--- config.mk ---
export PLATFORM = asap7
export DESIGN_NAME = deframe_qam16
export DESIGN_NICKNAME = d
export VERILOG_FILES = /design/src/rtl/deframe_qam16.sv
export SDC_FILE = /design/constraint.sdc
export NUM_CORES = 1
export LEC_CHECK = 0
export ABC_AREA = 1
export ABC_CLOCK_PERIOD_IN_PS = 340
export BUFFER_PORTS_ARGS = -buffer_cell BUFx3_ASAP7_75t_R
export CORE_MARGIN = 1
export CORE_UTILIZATION = 45
export CORNER = BC
export DETAILED_ROUTE_END_ITERATION = 10
export HOLD_SLACK_MARGIN = 5.0
export PLACE_DENSITY = 0.65
export SLEW_MARGIN = 20
export SYNTH_ARGS = -nofsm -noshare
export SYNTH_HDL_FRONTEND = slang
export SYNTH_SLANG_ARGS = --single-unit
--- constraint.sdc ---
# times in ps, capacitances in fF
create_clock -name CLK -period 340 [get_ports CLK]
set_input_delay 68 -clock CLK [delete_from_list [all_inputs] [get_ports CLK]]
set_output_delay 68 -clock CLK [all_outputs]
set_load 0.5 [all_outputs]
--- src/rtl/deframe_qam16.sv ---
`default_nettype none
// ============================================================================
//  Module   : deframe_qam16
//  Purpose  : Receive-side frame extractor for the QAM16 collector word
//             stream. Hunts for a sync word, validates a length header
//             (upper half must be the ones' complement of the lower half),
//             forwards payload words with start/end markers and compares a
//             trailing XOR check word. No backpressure; arbitrary gaps
//             between words are tolerated up to an idle timeout.
//  Ports    : CLK, RST (async, active high)
//             valid_i / data_i[31:0]          - input word stream
//             valid_o / data_o[31:0]          - payload word (registered)
//             sof_o / eof_o                   - first / last payload word
//             done_o / chk_ok_o               - check word evaluated / result
//             err_o                           - header error or idle timeout
//             busy_o                          - not hunting for sync
//  Revision : 1.0  initial release
// ============================================================================
module deframe_qam16 #(
  parameter logic [31:0] SYNC_WORD = 32'h1ACF_FC1D,
  parameter int unsigned MAX_LEN   = 255,
  parameter int unsigned TIMEOUT   = 1024
) (
  input  logic        CLK,
  input  logic        RST,
  input  logic        valid_i,
  input  logic [31:0] data_i,
  output logic        valid_o,
  output logic [31:0] data_o,
  output logic        sof_o,
  output logic        eof_o,
  output logic        done_o,
  output logic        chk_ok_o,
  output logic        err_o,
  output logic        busy_o
);

  localparam logic [15:0] c_max_len    = 16'(MAX_LEN);
  // A timeout fires on the idle cycle that would take the counter to
  // TIMEOUT, so compare against TIMEOUT-1 before incrementing.
  localparam logic [15:0] c_timeout_m1 = 16'(TIMEOUT - 1);

  typedef enum logic [1:0] {
    S_HUNT    = 2'd0,
    S_HEADER  = 2'd1,
    S_PAYLOAD = 2'd2,
    S_CHECK   = 2'd3
  } state_t;

  state_t      r_state, w_state_nxt;
  logic [15:0] r_cnt,   w_cnt_nxt;
  logic [15:0] r_idle,  w_idle_nxt;
  logic [31:0] r_acc,   w_acc_nxt;
  logic        r_first, w_first_nxt;

  logic        w_valid, w_sof, w_eof, w_done, w_chk, w_err;
  logic [31:0] w_data;

  logic [15:0] w_len;
  logic        w_hdr_ok;

  assign w_len = data_i[15:0];
  // The sync word itself is rejected as a header even if it happened to
  // satisfy the complement/length rule for some SYNC_WORD choice.
  assign w_hdr_ok = (data_i[31:16] == ~data_i[15:0]) &&
                    (w_len != 16'd0) &&
                    (w_len <= c_max_len) &&
                    (data_i != SYNC_WORD);

  always_comb begin
    w_state_nxt = r_state;
    w_cnt_nxt   = r_cnt;
    w_idle_nxt  = r_idle;
    w_acc_nxt   = r_acc;
    w_first_nxt = r_first;
    w_valid     = 1'b0;
    w_data      = data_o;
    w_sof       = 1'b0;
    w_eof       = 1'b0;
    w_done      = 1'b0;
    w_chk       = 1'b0;
    w_err       = 1'b0;

    case (r_state)
      S_HUNT: begin
        if (valid_i && (data_i == SYNC_WORD)) begin
          w_state_nxt = S_HEADER;
        end
      end
      S_HEADER: begin
        if (valid_i) begin
          if (w_hdr_ok) begin
            w_cnt_nxt   = w_len;
            w_acc_nxt   = 32'h0;
            w_first_nxt = 1'b1;
            w_state_nxt = S_PAYLOAD;
          end else begin
            w_err       = 1'b1;
            w_state_nxt = S_HUNT;
          end
        end
      end
      S_PAYLOAD: begin
        if (valid_i) begin
          w_valid     = 1'b1;
          w_data      = data_i;
          w_sof       = r_first;
          w_eof       = (r_cnt == 16'd1);
          w_acc_nxt   = r_acc ^ data_i;
          w_cnt_nxt   = r_cnt - 16'd1;
          w_first_nxt = 1'b0;
          if (r_cnt == 16'd1) begin
            w_state_nxt = S_CHECK;
          end
        end
      end
      S_CHECK: begin
        if (valid_i) begin
          w_done      = 1'b1;
          w_chk       = (data_i == r_acc);
          w_state_nxt = S_HUNT;
        end
      end
      default: begin
        w_state_nxt = S_HUNT;
      end
    endcase

    // Idle supervision inside a frame. A word arriving on the would-be
    // timeout cycle wins and is processed by the case above.
    if (valid_i || (r_state == S_HUNT)) begin
      w_idle_nxt = 16'd0;
    end else if (r_idle == c_timeout_m1) begin
      w_idle_nxt  = 16'd0;
      w_err       = 1'b1;
      w_state_nxt = S_HUNT;
    end else begin
      w_idle_nxt = r_idle + 16'd1;
    end
  end

  always_ff @(posedge CLK or posedge RST) begin
    if (RST) begin
      r_state  <= S_HUNT;
      r_cnt    <= 16'd0;
      r_idle   <= 16'd0;
      r_acc    <= 32'h0;
      r_first  <= 1'b0;
      valid_o  <= 1'b0;
      data_o   <= 32'h0;
      sof_o    <= 1'b0;
      eof_o    <= 1'b0;
      done_o   <= 1'b0;
      chk_ok_o <= 1'b0;
      err_o    <= 1'b0;
      busy_o   <= 1'b0;
    end else begin
      r_state  <= w_state_nxt;
      r_cnt    <= w_cnt_nxt;
      r_idle   <= w_idle_nxt;
      r_acc    <= w_acc_nxt;
      r_first  <= w_first_nxt;
      valid_o  <= w_valid;
      data_o   <= w_data;
      sof_o    <= w_sof;
      eof_o    <= w_eof;
      done_o   <= w_done;
      chk_ok_o <= w_chk;
      err_o    <= w_err;
      busy_o   <= (w_state_nxt != S_HUNT);
    end
  end

endmodule
`default_nettype wire

---- Yosys cells after proc, flatten, opt, wreduce, memory -nomap -nowiden ----
Cells that the tools add are included.
word-level totals
  flip-flop bits (word level) ............. 106
  bits of input ports ..................... 35
  output and inout port bits .............. 39
  logic and storage cells ................. 78
cells by class
  $add $sub $neg .......................... 2
  $lt $le $gt $ge ......................... 1
  equal/unequal tests ..................... 12
  multiplexer cells ....................... 37
  bitwise operators ....................... 2
  reduce and logical (&&, ||, !) cells .... 11
operators with widths
  kind                   count
  $mux 32                3
  $mux 16                5
  $pmux 32 s2            1
  $eq 32x29->1 const B   1
  $eq 32x32->1           1
  $ne 32x29->1 const B   1
  $pmux 16 s2            1
  $xor 32x32->32         1
  $mux 1                 17
  $add 16x1->16 const B  1
  $eq 16x1->1 const B    1
  $eq 16x10->1 const B   1
  $eq 16x16->1           1
  $le 16x8->1 const B    1
  $mux 2                 8
  $not 16->16            1
  $reduce_bool 16->1     1
  $sub 16x1->16 const B  1
  $pmux 2 s4             1
  $ne 2x2->1 const B     3
  $eq 2x2->1 const B     2
  $logic_and 1x1->1      4
  $reduce_and 4->1       1
  $reduce_bool 2->1      2
  other kinds (5)        5

---- Logic depth before layout (Yosys ltp) ----
Gate-level depths: netlist (run 1).
  word-level depth ........................ 11
  gate-level depth with buffers ........... 11
  depth with buffers taken out ............ 11

---- Least setup slack after synthesis (run 1) ----
Ideal clock, no wire load.
  path kind ............................... input to register
  start point ............................. input data_i[13]
  end point ............................... register r_cnt[4]
  library setup time ...................... 15.5 ps
  arrival time ............................ 227.5 ps
  required time ........................... 324.5 ps
  setup slack ............................. 97.0 ps
  cell stages on the path ................. 11
  buffers on the path ..................... 3
  cells stage by stage .................... BUFx3 NOR2x1 NAND2x1 NOR2x1 NAND3x1 NOR2x1 NAND3x1 OAI21x1 BUFx4f BUFx6f OAI21x1
between the ends
  cells in the longest elaborated chain, start to end .. 7
  elaborated cells on any way between the ends .. 10
  those cells by class .................... 1 x order compare; 3 x eq/ne; 1 x bitwise; 5 x reduce/logical
ends and longest elaborated chain
  item                                                 line  source
  from (decl)                                          27    input logic [31:0] data_i,
  branches (longest 4 deep; another with $le 16x8->1)  n/a
  $logic_and 1x1->1 *                                  67    (w_len <= c_max_len) &&
  $ne 2x2->1 (no source line) *                        n/a
  $reduce_and 4->1 (no source line) *                  n/a
  to (signal assigned)                                 159   r_cnt <= w_cnt_nxt;
  to (decl)                                            51    logic [15:0] r_cnt, w_cnt_nxt;
Every way passes the cells marked *.
A chain may end at the register's enable or synchronous reset.

---- Worst setup path after layout (run 1) ----
  start point ............................. register r_state[1]
  end point ............................... register r_acc[18]
between the ends
  cells in the longest elaborated chain, start to end .. 3
  elaborated cells on any way between the ends .. 8
  those cells by class .................... 5 x eq/ne; 1 x mux; 2 x reduce/logical
ends and longest elaborated chain
  item                                                                     line  source
  from (decl)                                                              50    state_t r_state, w_state_nxt;
  from (signal assigned)                                                   158   r_state <= w_state_nxt;
  $eq 2x1->1 / $eq 2x2->1 (equally long branches)                          84    case (r_state)
  $ne 2x2->1 (no source line) / $reduce_bool 2->1 (equally long branches)  n/a
  $reduce_and 4->1 (no source line)                                        n/a
  to (signal assigned)                                                     161   r_acc <= w_acc_nxt;
  to (decl)                                                                53    logic [31:0] r_acc, w_acc_nxt;
Parallel ways exist; a longest one is shown, timed or not.

==> run metrics, run 1 <==
final hold violations 0; CP arrival 289 ps; DRT iter0 DRCs 189; crit end category flop; via count 6,593; clk sink count 106; synth warn 1; CP required 377 ps; area of the die 275.8 sq um; leakage 56.59 nW; layout cell share with drive strength beyond 1 24.21%; M2 usage 21.08%; final net count 883; Worst Skew 3.891 ps; PwrDens 19,400 mW/mm^2; area occupied by multi-input gates 48.87 sq um; Routed Antenna Nets 0; fill count 1,085; CP max stage delay 61 ps; Num CTS Buffers 9; Reg area 40.18 sq um; H-Tree Depth 3; IO buf count 73; CTS tree built; Total Wirelength 2058 um; global-route total usage across every layer 9.177%; Die Span Y 16.61 um; RSZ-0062 raised after global routing false; starting density of the core 46.02%; Yosys top cell area share 41.85%; hold_buf cts 0; post-cts sizing count 0; Relative slew margins 44.81%; clk slew on worst S/H paths 23 ps; vias in the first global route 6,130; first-pass GRT wire length 3248 um; most common cell in the netlist DFFASRHQNx1; area grow syn2layout 13.96%; count of different cell masters after synthesis 29; root buffer cell BUFx4; largest net degree at the start of global routing 76; dominant cells by area after synthesis DFFASRHQNx1 42%, NAND2x1 7.4%, XNOR2x2 5.5%; routed len/inst 2.150 um; gr ovfl total 0; count of state elements after synthesis 106; ys async rst share 100.0%; final RePlAce weighted congestion 0.5679; Mapped Avg Cell Area 0.1391 sq um; slowest CP cell DFFASRHQNx1; M3 usage 18.79%; achievable clock frequency 3971 MHz; Rows 53; outcome finished, final reports clean; crit path time final 251.8 ps; GR Layer Usage M4 2.476%; Yosys top cell by area DFFASRHQNx1; setup TNS 0 ps; number of remaining DRC errors 0; Ports 74; Syn Std Cell Area 96.01 sq um; max-cap viol count 0; worst slew pin tran 176.6 ps; busiest grt layer M2; Startpoint Class flop; Crit Path Max Fanout 56; Final setup viols 0; Core Region 208.6 sq um; postcts setup bufs 0; fin util 52.44%; Slew Limit Fails 0; Chip Width 16.61 um; crit path kind reg -> reg; VDD IR-drop max 4.748 mV; hold slack final 35.78 ps; clk buf depth 2; Cells after Synth 690; Skew-Pair Late Insertion Delay 51 ps; Final Cycle Share 74.07%; Via density 6.889; Post-DP HPWL 1542 um; CP cell instances INVx1 > AND3x1 > INVx1 > OAI21x1 > BUFx6f > OR2x2 > NAND2x1; Hold WC Path Type in -> reg; Most Frequent Cell on Critical Path INVx1; post-synthesis sequential area ratio 41.85%; drt pass-1 iters 3; # diodes 0; top_reg_cell synth DFFASRHQNx1; Post-synth top cells 106 x DFFASRHQNx1, 86 x INVx1, 81 x NAND2x1, 56 x NOR2x1, 53 x AO21x1
## kinds of logic after synthesis
group / count (synthesis) / synth area share, %
simple gates: 292 / 29.98
buf+inv: 126 / 7.259
compound gates: 111 / 11.85
flops: 106 / 41.85
xor+xnor: 54 / 9.021
other cells: 1 / 0.04556
## layout make-up
class                      instances  share of cell area (%)
multi-input combinational        457                   44.67
sequential                       106                   36.73
timing repair buffer              80                   6.663
tie                              106                   4.238
inverter                          88                   3.558
tap                              106                   2.825
clock buffer                      10                  0.9995
clock inverter                     4                  0.3198
## state kept, by name, indices dropped and copies added, names as in the netlist
register	count
eof_o	1
chk_ok_o	1
r_cnt	16
err_o	1
r_idle	16
valid_o	1
sof_o	1
done_o	1
r_first	1
r_state	2
r_acc	32
data_o	32
busy_o	1
## power breakdown
group | internal (W) | leakage (nW) | switching [W] | total [W]
registers | 0.000631 | 11.9 | 0.000128 | 0.000759
logic | 0.000547 | 43.6 | 0.000572 | 0.00112
clock network | 0.0000852 | 1.10 | 0.000159 | 0.000244
## worst paths after layout
| path | from | endpoint | slack (ps) | cells after the start |
|---|---|---|---|---|
| setup / recovery | r_state[1]$_DFF_PP0_ | r_acc[18]$_DFFE_PP0P_ | 88 | 7 |
| min in group asynchronous | RST | data_o[26]$_DFFE_PP0P_ | 40 | 2 |
| hold reg to reg | r_acc[25]$_DFFE_PP0P_ | r_acc[25]$_DFFE_PP0P_ | 39 | 1 |
| hold / removal | data_i[11] | r_cnt[11]$_DFFE_PP0P_ | 36 | 3 |
| max in group asynchronous | RST | r_acc[31]$_DFFE_PP0P_ | 211 | 3 |
| setup reg to reg | r_state[1]$_DFF_PP0_ | r_acc[18]$_DFFE_PP0P_ | 88 | 7 |
## layout by cell type (no fill, tap or decap), drive strengths merged
cell / count
AND2: 15
AND3: 50
AND4: 12
AND5: 2
AO21: 53
AOI21: 9
AOI22: 3
BUF: 90
DFFASRHQN: 106
INV: 92
NAND2: 83
NAND3: 31
NOR2: 56
NOR3: 5
OA21: 12
OA22: 2
OAI21: 32
OR2: 23
OR3: 1
OR4: 10
OR5: 4
TIEHI: 106
XNOR2: 33
XOR2: 21
## layer usage
metal  vias to the layer above  part of all wire, %  wire length, um
M1                        2419                    -                -
M2                        3755                   38              779
M3                         369                   51             1046
M4                          50                  8.7              179
M5                           0                  2.6               53
M6                           0                    0                0
M7                           -                    0                0
## through the flow
stage               cell area [sq um]  cells  setup slack (ps)  total power [W]
finish                          109.4    957             88.17         0.002123
global route                    109.4    957             83.85         0.002196
CTS                             109.4    957             98.19         0.002125
detailed placement              108.0    943             62.64         0.001885
global placement                108.0    943             68.34         0.001870
floorplan                       100.6    795             76.76         0.001717
## worst max-delay path: cells and delay by family, from the launching register on
family / cells / cell delay, ps
and+or+nand+nor: 3 / 70
buffers and inverters: 3 / 65
AOI/OAI and AO/OA: 1 / 15
DFF: 1 / 61
Note: power is estimated with default switching activity, not from simulation.
==> inputs of run 2 (changes only) <==
ABC_CLOCK_PERIOD_IN_PS = 260   (was 340)
clock period = 260 ps   (was 340 ps; I/O delays follow)
==> run 2 against run 1 <==
Effect of this change: worst hold slack worse by 22 ps; non-clock buffer count grew 17; clock-buffer cell count is 2 higher; final area grew 1.7%; wire length up 0.34%; core utilization is 0.88 points higher; power up 34%; sequential power grew 30%.
==> run metrics, run 2 (synthesis results as in run 1) <==
outcome finished, final reports clean; final non-filler cell total 975; Final setup viols 0; final net count 900; Routed Antenna Nets 0; clk buf depth 2; max-cap viol count 0; internal power 0.001709 W; vias in the first global route 6,344; fill count 1,090; Num CTS Buffers 9; PwrDens 25,540 mW/mm^2; Ports 74; starting density of the core 46.02%; number of remaining DRC errors 0; IO buf count 73; final hold violations 0; Rows 53; power share of the clock group 12.3%; clk slew on worst S/H paths 22 ps; clk sink count 106; Worst Skew 3.354 ps; Total Wirelength 2065 um; Seq pwr share 34.8%; CP required 298 ps; Via density 6.774; achievable clock frequency 4104 MHz; power share of the combinational group 53.0%; post-cts sizing count 0; Slew Limit Fails 0; Final Cycle Share 93.71%; Chip Width 16.61 um; gr ovfl total 0; Die Span Y 16.61 um; VDD IR-drop max 6.365 mV; worst slew pin tran 112.2 ps; root buffer cell BUFx4; Post-DP HPWL 1584 um; crit path kind reg -> reg; # diodes 0; DP Area 109.6 sq um; drt pass-1 iters 4; first-pass GRT wire length 3271 um; H-Tree Depth 3; layout cell share with drive strength beyond 1 25.78%; area of the die 275.8 sq um; crit end category flop; DP Cell Count 960; Skew-Pair Late Insertion Delay 50 ps; Relative slew margins 64.94%; RSZ-0062 raised after global routing false; P_sw 0.001132 W; global-route total usage across every layer 9.183%; leakage 58.55 nW; post-route design area 111.2 sq um; via count 6,605; Core Region 208.6 sq um; commonest cells after routing, fill and taps aside 106 x DFFASRHQNx1, 106 x TIEHIx1, 90 x BUFx3; CTS tree built; top flop regs data_o x32, r_acc x32; routed len/inst 2.118 um; largest net degree at the start of global routing 49; hold_buf cts 0; setup TNS 0 ps; area grow syn2layout 15.87%; Hold WC Path Type in -> async; Startpoint Class flop; fin util 53.32%; DRT iter0 DRCs 130; postcts setup bufs 0; final RePlAce weighted congestion 0.5586; crit path time final 243.7 ps; Crit Path Max Fanout 31; switching portion of total power 39.85%; CP arrival 282 ps
-- run 2: cell count changes in the layout (fill, tap and decap cells not counted), sizes merged --
cell	change
BUF	+19
INV	-1
-- run 2: critical path, stage by stage, from the launching register on --
cell and delay (ps):
DFFASRHQNx1 61, INVx1 22, AND3x1 37, INVx1 16
OAI21x1 12, BUFx6f 23, BUFx3 26, NAND3x1 9
NAND2x1 9
-- run 2: layer usage --
metal / vias to the layer above / routed length, um / GRT usage (%)
M1: 2454 / - / -
M2: 3739 / 768 / 20.83
M3: 365 / 1055 / 19.24
M4: 47 / 200 / 2.940
M5: 0 / 40 / 1.617
M6: 0 / 0 / 0
M7: - / 0 / 0
-- run 2: final cells by class --
cell class,instances,area [sq um],share of cell area (%)
clock buffer,12,1.400,1.258
inverter,88,3.893,3.499
clock inverter,3,0.2770,0.2490
tap,106,3.091,2.779
tie,106,4.636,4.168
multi-input combinational,457,48.87,43.93
sequential,106,40.18,36.12
timing repair buffer,97,8.894,7.995
-- run 2: per-stage QoR --
stage	power (W)	hold WS, ps	setup WS [ps]
floorplan	0.002246	38.16	12.76
global placement	0.002488	39.09	15.62
detailed placement	0.002511	39.58	12.69
CTS	0.002852	15.78	23.92
global route	0.002944	12.56	11.76
finish	0.002842	14.25	16.34
-- run 2: path summary, 6_finish.rpt --
check	slack [ps]	startpoint	depth (start not counted)	to
max	16	r_state[1]$_DFF_PP0_	8	r_acc[18]$_DFFE_PP0P_
min	14	RST	2	r_cnt[11]$_DFFE_PP0P_
max reg2reg	16	r_state[1]$_DFF_PP0_	8	r_acc[18]$_DFFE_PP0P_
min reg2reg	40	r_first$_DFFE_PP0P_	1	r_first$_DFFE_PP0P_
max in group asynchronous	167	RST	3	r_cnt[8]$_DFFE_PP0P_
min in group CLK	20	valid_i	2	done_o$_DFF_PP0_
-- run 2: power groups by stage --
stage                     Sequential (W)  Combinational [W]  Clock, W
after floorplan                 0.000986            0.00126         0
after global placement           0.00100            0.00149         0
after detailed placement         0.00100            0.00151         0
after CTS                       0.000988            0.00151  0.000353
after global routing             0.00100            0.00157  0.000369
final                           0.000988            0.00151  0.000349
==> inputs of run 3 (changes only) <==
CORE_UTILIZATION = 40   (was 45)
PLACE_DENSITY = 0.69   (was 0.65)
==> run 3 against run 2 <==
Effect of this change: clock power about the same; via count increased by 0.29%; first-iteration DRC count increased by 5.4%; non-clock buffer count up 4; clock skew increased by 0.29 ps; core utilization decreased by 6.3 points; sequential share of layout area fell by 0.17 points.
==> run metrics, run 3 (synthesis results as in run 1) <==
outcome finished, final reports clean; via count 6,624; worst slew pin tran 126.6 ps; drt pass-1 iters 4; root buffer cell BUFx4; Core Region 237.7 sq um; number of remaining DRC errors 0; Skew-Pair Late Insertion Delay 50 ps; routed len/inst 2.069 um; Relative slew margins 60.45%; Setup crit end r_cnt[10]$_DFFE_PP0P_; largest net degree at the start of global routing 39; DP Area 110.0 sq um; Ports 74; final RePlAce weighted congestion 0.5932; VDD IR-drop max 6.115 mV; Rows 57; vias in the first global route 6,039; Crit Path Max Fanout 21; Hold WC Path Type in -> async; top flop regs data_o x32, r_acc x32; final hold violations 0; layout cell share with drive strength beyond 1 26.20%; pre-CTS WS 5.812 ps; crit end category flop; gr ovfl total 0; crit path kind reg -> reg; CP required 306 ps; area of the die 306.0 sq um; crit path time final 239.5 ps; hold_buf cts 0; RSZ-0062 raised after global routing false; post-cts sizing count 0; Critical Path Start r_state[0]$_DFF_PP0_; Worst Skew 3.643 ps; hold slack final 16.89 ps; max-cap viol count 0; internal reg-to-reg setup slack 21 ps; M4 wire length 223 um; postcts setup bufs 0; CTS tree built; setup TNS 0 ps; IO buf count 73; clk slew on worst S/H paths 23 ps; final non-filler cell total 988; # diodes 0; Chip Width 17.49 um; clk sink count 106; global-route total usage across every layer 8.251%; post-route design area 111.8 sq um; Final Cycle Share 92.11%; Routed Antenna Nets 0; CP arrival 285 ps; Total Wirelength 2044 um; H-Tree Depth 3; commonest cells after routing, fill and taps aside 106 x DFFASRHQNx1, 106 x TIEHIx1, 96 x BUFx3; PwrDens 25,240 mW/mm^2; Slew Limit Fails 0; Post-DP HPWL 1570 um; first-pass GRT wire length 3167 um; DP Cell Count 972; starting density of the core 40.39%; Reg-to-Reg Start r_state[0]$_DFF_PP0_; FF-to-FF End r_cnt[10]$_DFFE_PP0P_; area grow syn2layout 16.42%; final net count 904; Setup WS post-layout 20.51 ps; Startpoint Class flop; Num CTS Buffers 9; DRT iter0 DRCs 137; reg2reg path depth 9; achievable clock frequency 4175 MHz; Final setup viols 0; M3 wire length 990 um; Die Span Y 17.49 um; M2 wire length 776 um; leakage 58.44 nW; Via density 6.704; clk buf depth 2
run 3: cell types whose count changed in the layout (fill, tap and decap cells not counted):
cell	delta
BUFx3	+6
INVx4	+3
BUFx6f	-2
BUFx2	+1
INVx3	-1
INVx5	-2
run 3: worst min path at each step:
stage | startpoint | end | slack [ps] | cells after the start
3_3_place_gp | r_acc[27]$_DFFE_PP0P_ | r_acc[27]$_DFFE_PP0P_ | 39 | 1
2_1_floorplan | r_acc[31]$_DFFE_PP0P_ | r_acc[31]$_DFFE_PP0P_ | 38 | 1
6_report | RST | data_o[27]$_DFFE_PP0P_ | 17 | 2
3_5_place_dp | r_acc[27]$_DFFE_PP0P_ | r_acc[27]$_DFFE_PP0P_ | 39 | 1
4_1_cts | RST | data_o[27]$_DFFE_PP0P_ | 19 | 2
5_1_grt | RST | data_o[27]$_DFFE_PP0P_ | 16 | 2
run 3: final cells by class:
type	instances	area, sq um
Fill cell	1236	125.9
Multi-Input combinational cell	457	48.87
Sequential cell	106	40.18
Timing Repair Buffer	101	9.127
Tie cell	106	4.636
Inverter	88	3.893
Tap cell	114	3.324
Clock buffer	13	1.473
Clock inverter	3	0.2624
run 3: critical path, cell delays in order, from the launching register on:
cell         delay (ps)
DFFASRHQNx1          58
INVx1                13
BUFx3                19
NOR2x2               26
INVx1                10
BUFx3                29
AND2x2               28
AO21x1               17
NAND2x1              11
OAI21x1              10
run 3: per-layer routing:
| layer | track usage [%] | share of wire [%] | vias to the layer above |
|---|---|---|---|
| M4 | 2.898 | 11 | 51 |
| M6 | 0.08247 | 0.098 | 0 |
| M2 | 19.43 | 38 | 3725 |
| M3 | 16.31 | 48 | 383 |
| M5 | 1.706 | 2.5 | 2 |
| M7 | 0 | 0 | - |
| M1 | - | - | 2463 |
run 3: stage by stage:
| stage | total power [W] | utilization [%] |
|---|---|---|
| after global placement | 0.002478 | 46.29 |
| after CTS | 0.002832 | 47.02 |
| after detailed placement | 0.002487 | 46.29 |
| final | 0.002821 | 47.02 |
| after floorplan | 0.002246 | - |
| after global routing | 0.002926 | 47.02 |
run 3: where the power goes:
part	total [W]	switching, W	leakage [nW]	internal (W)
clock	0.000351	0.000208	1.35	0.000144
sequential	0.000984	0.000159	11.9	0.000825
combinational	0.00149	0.000756	45.2	0.000730
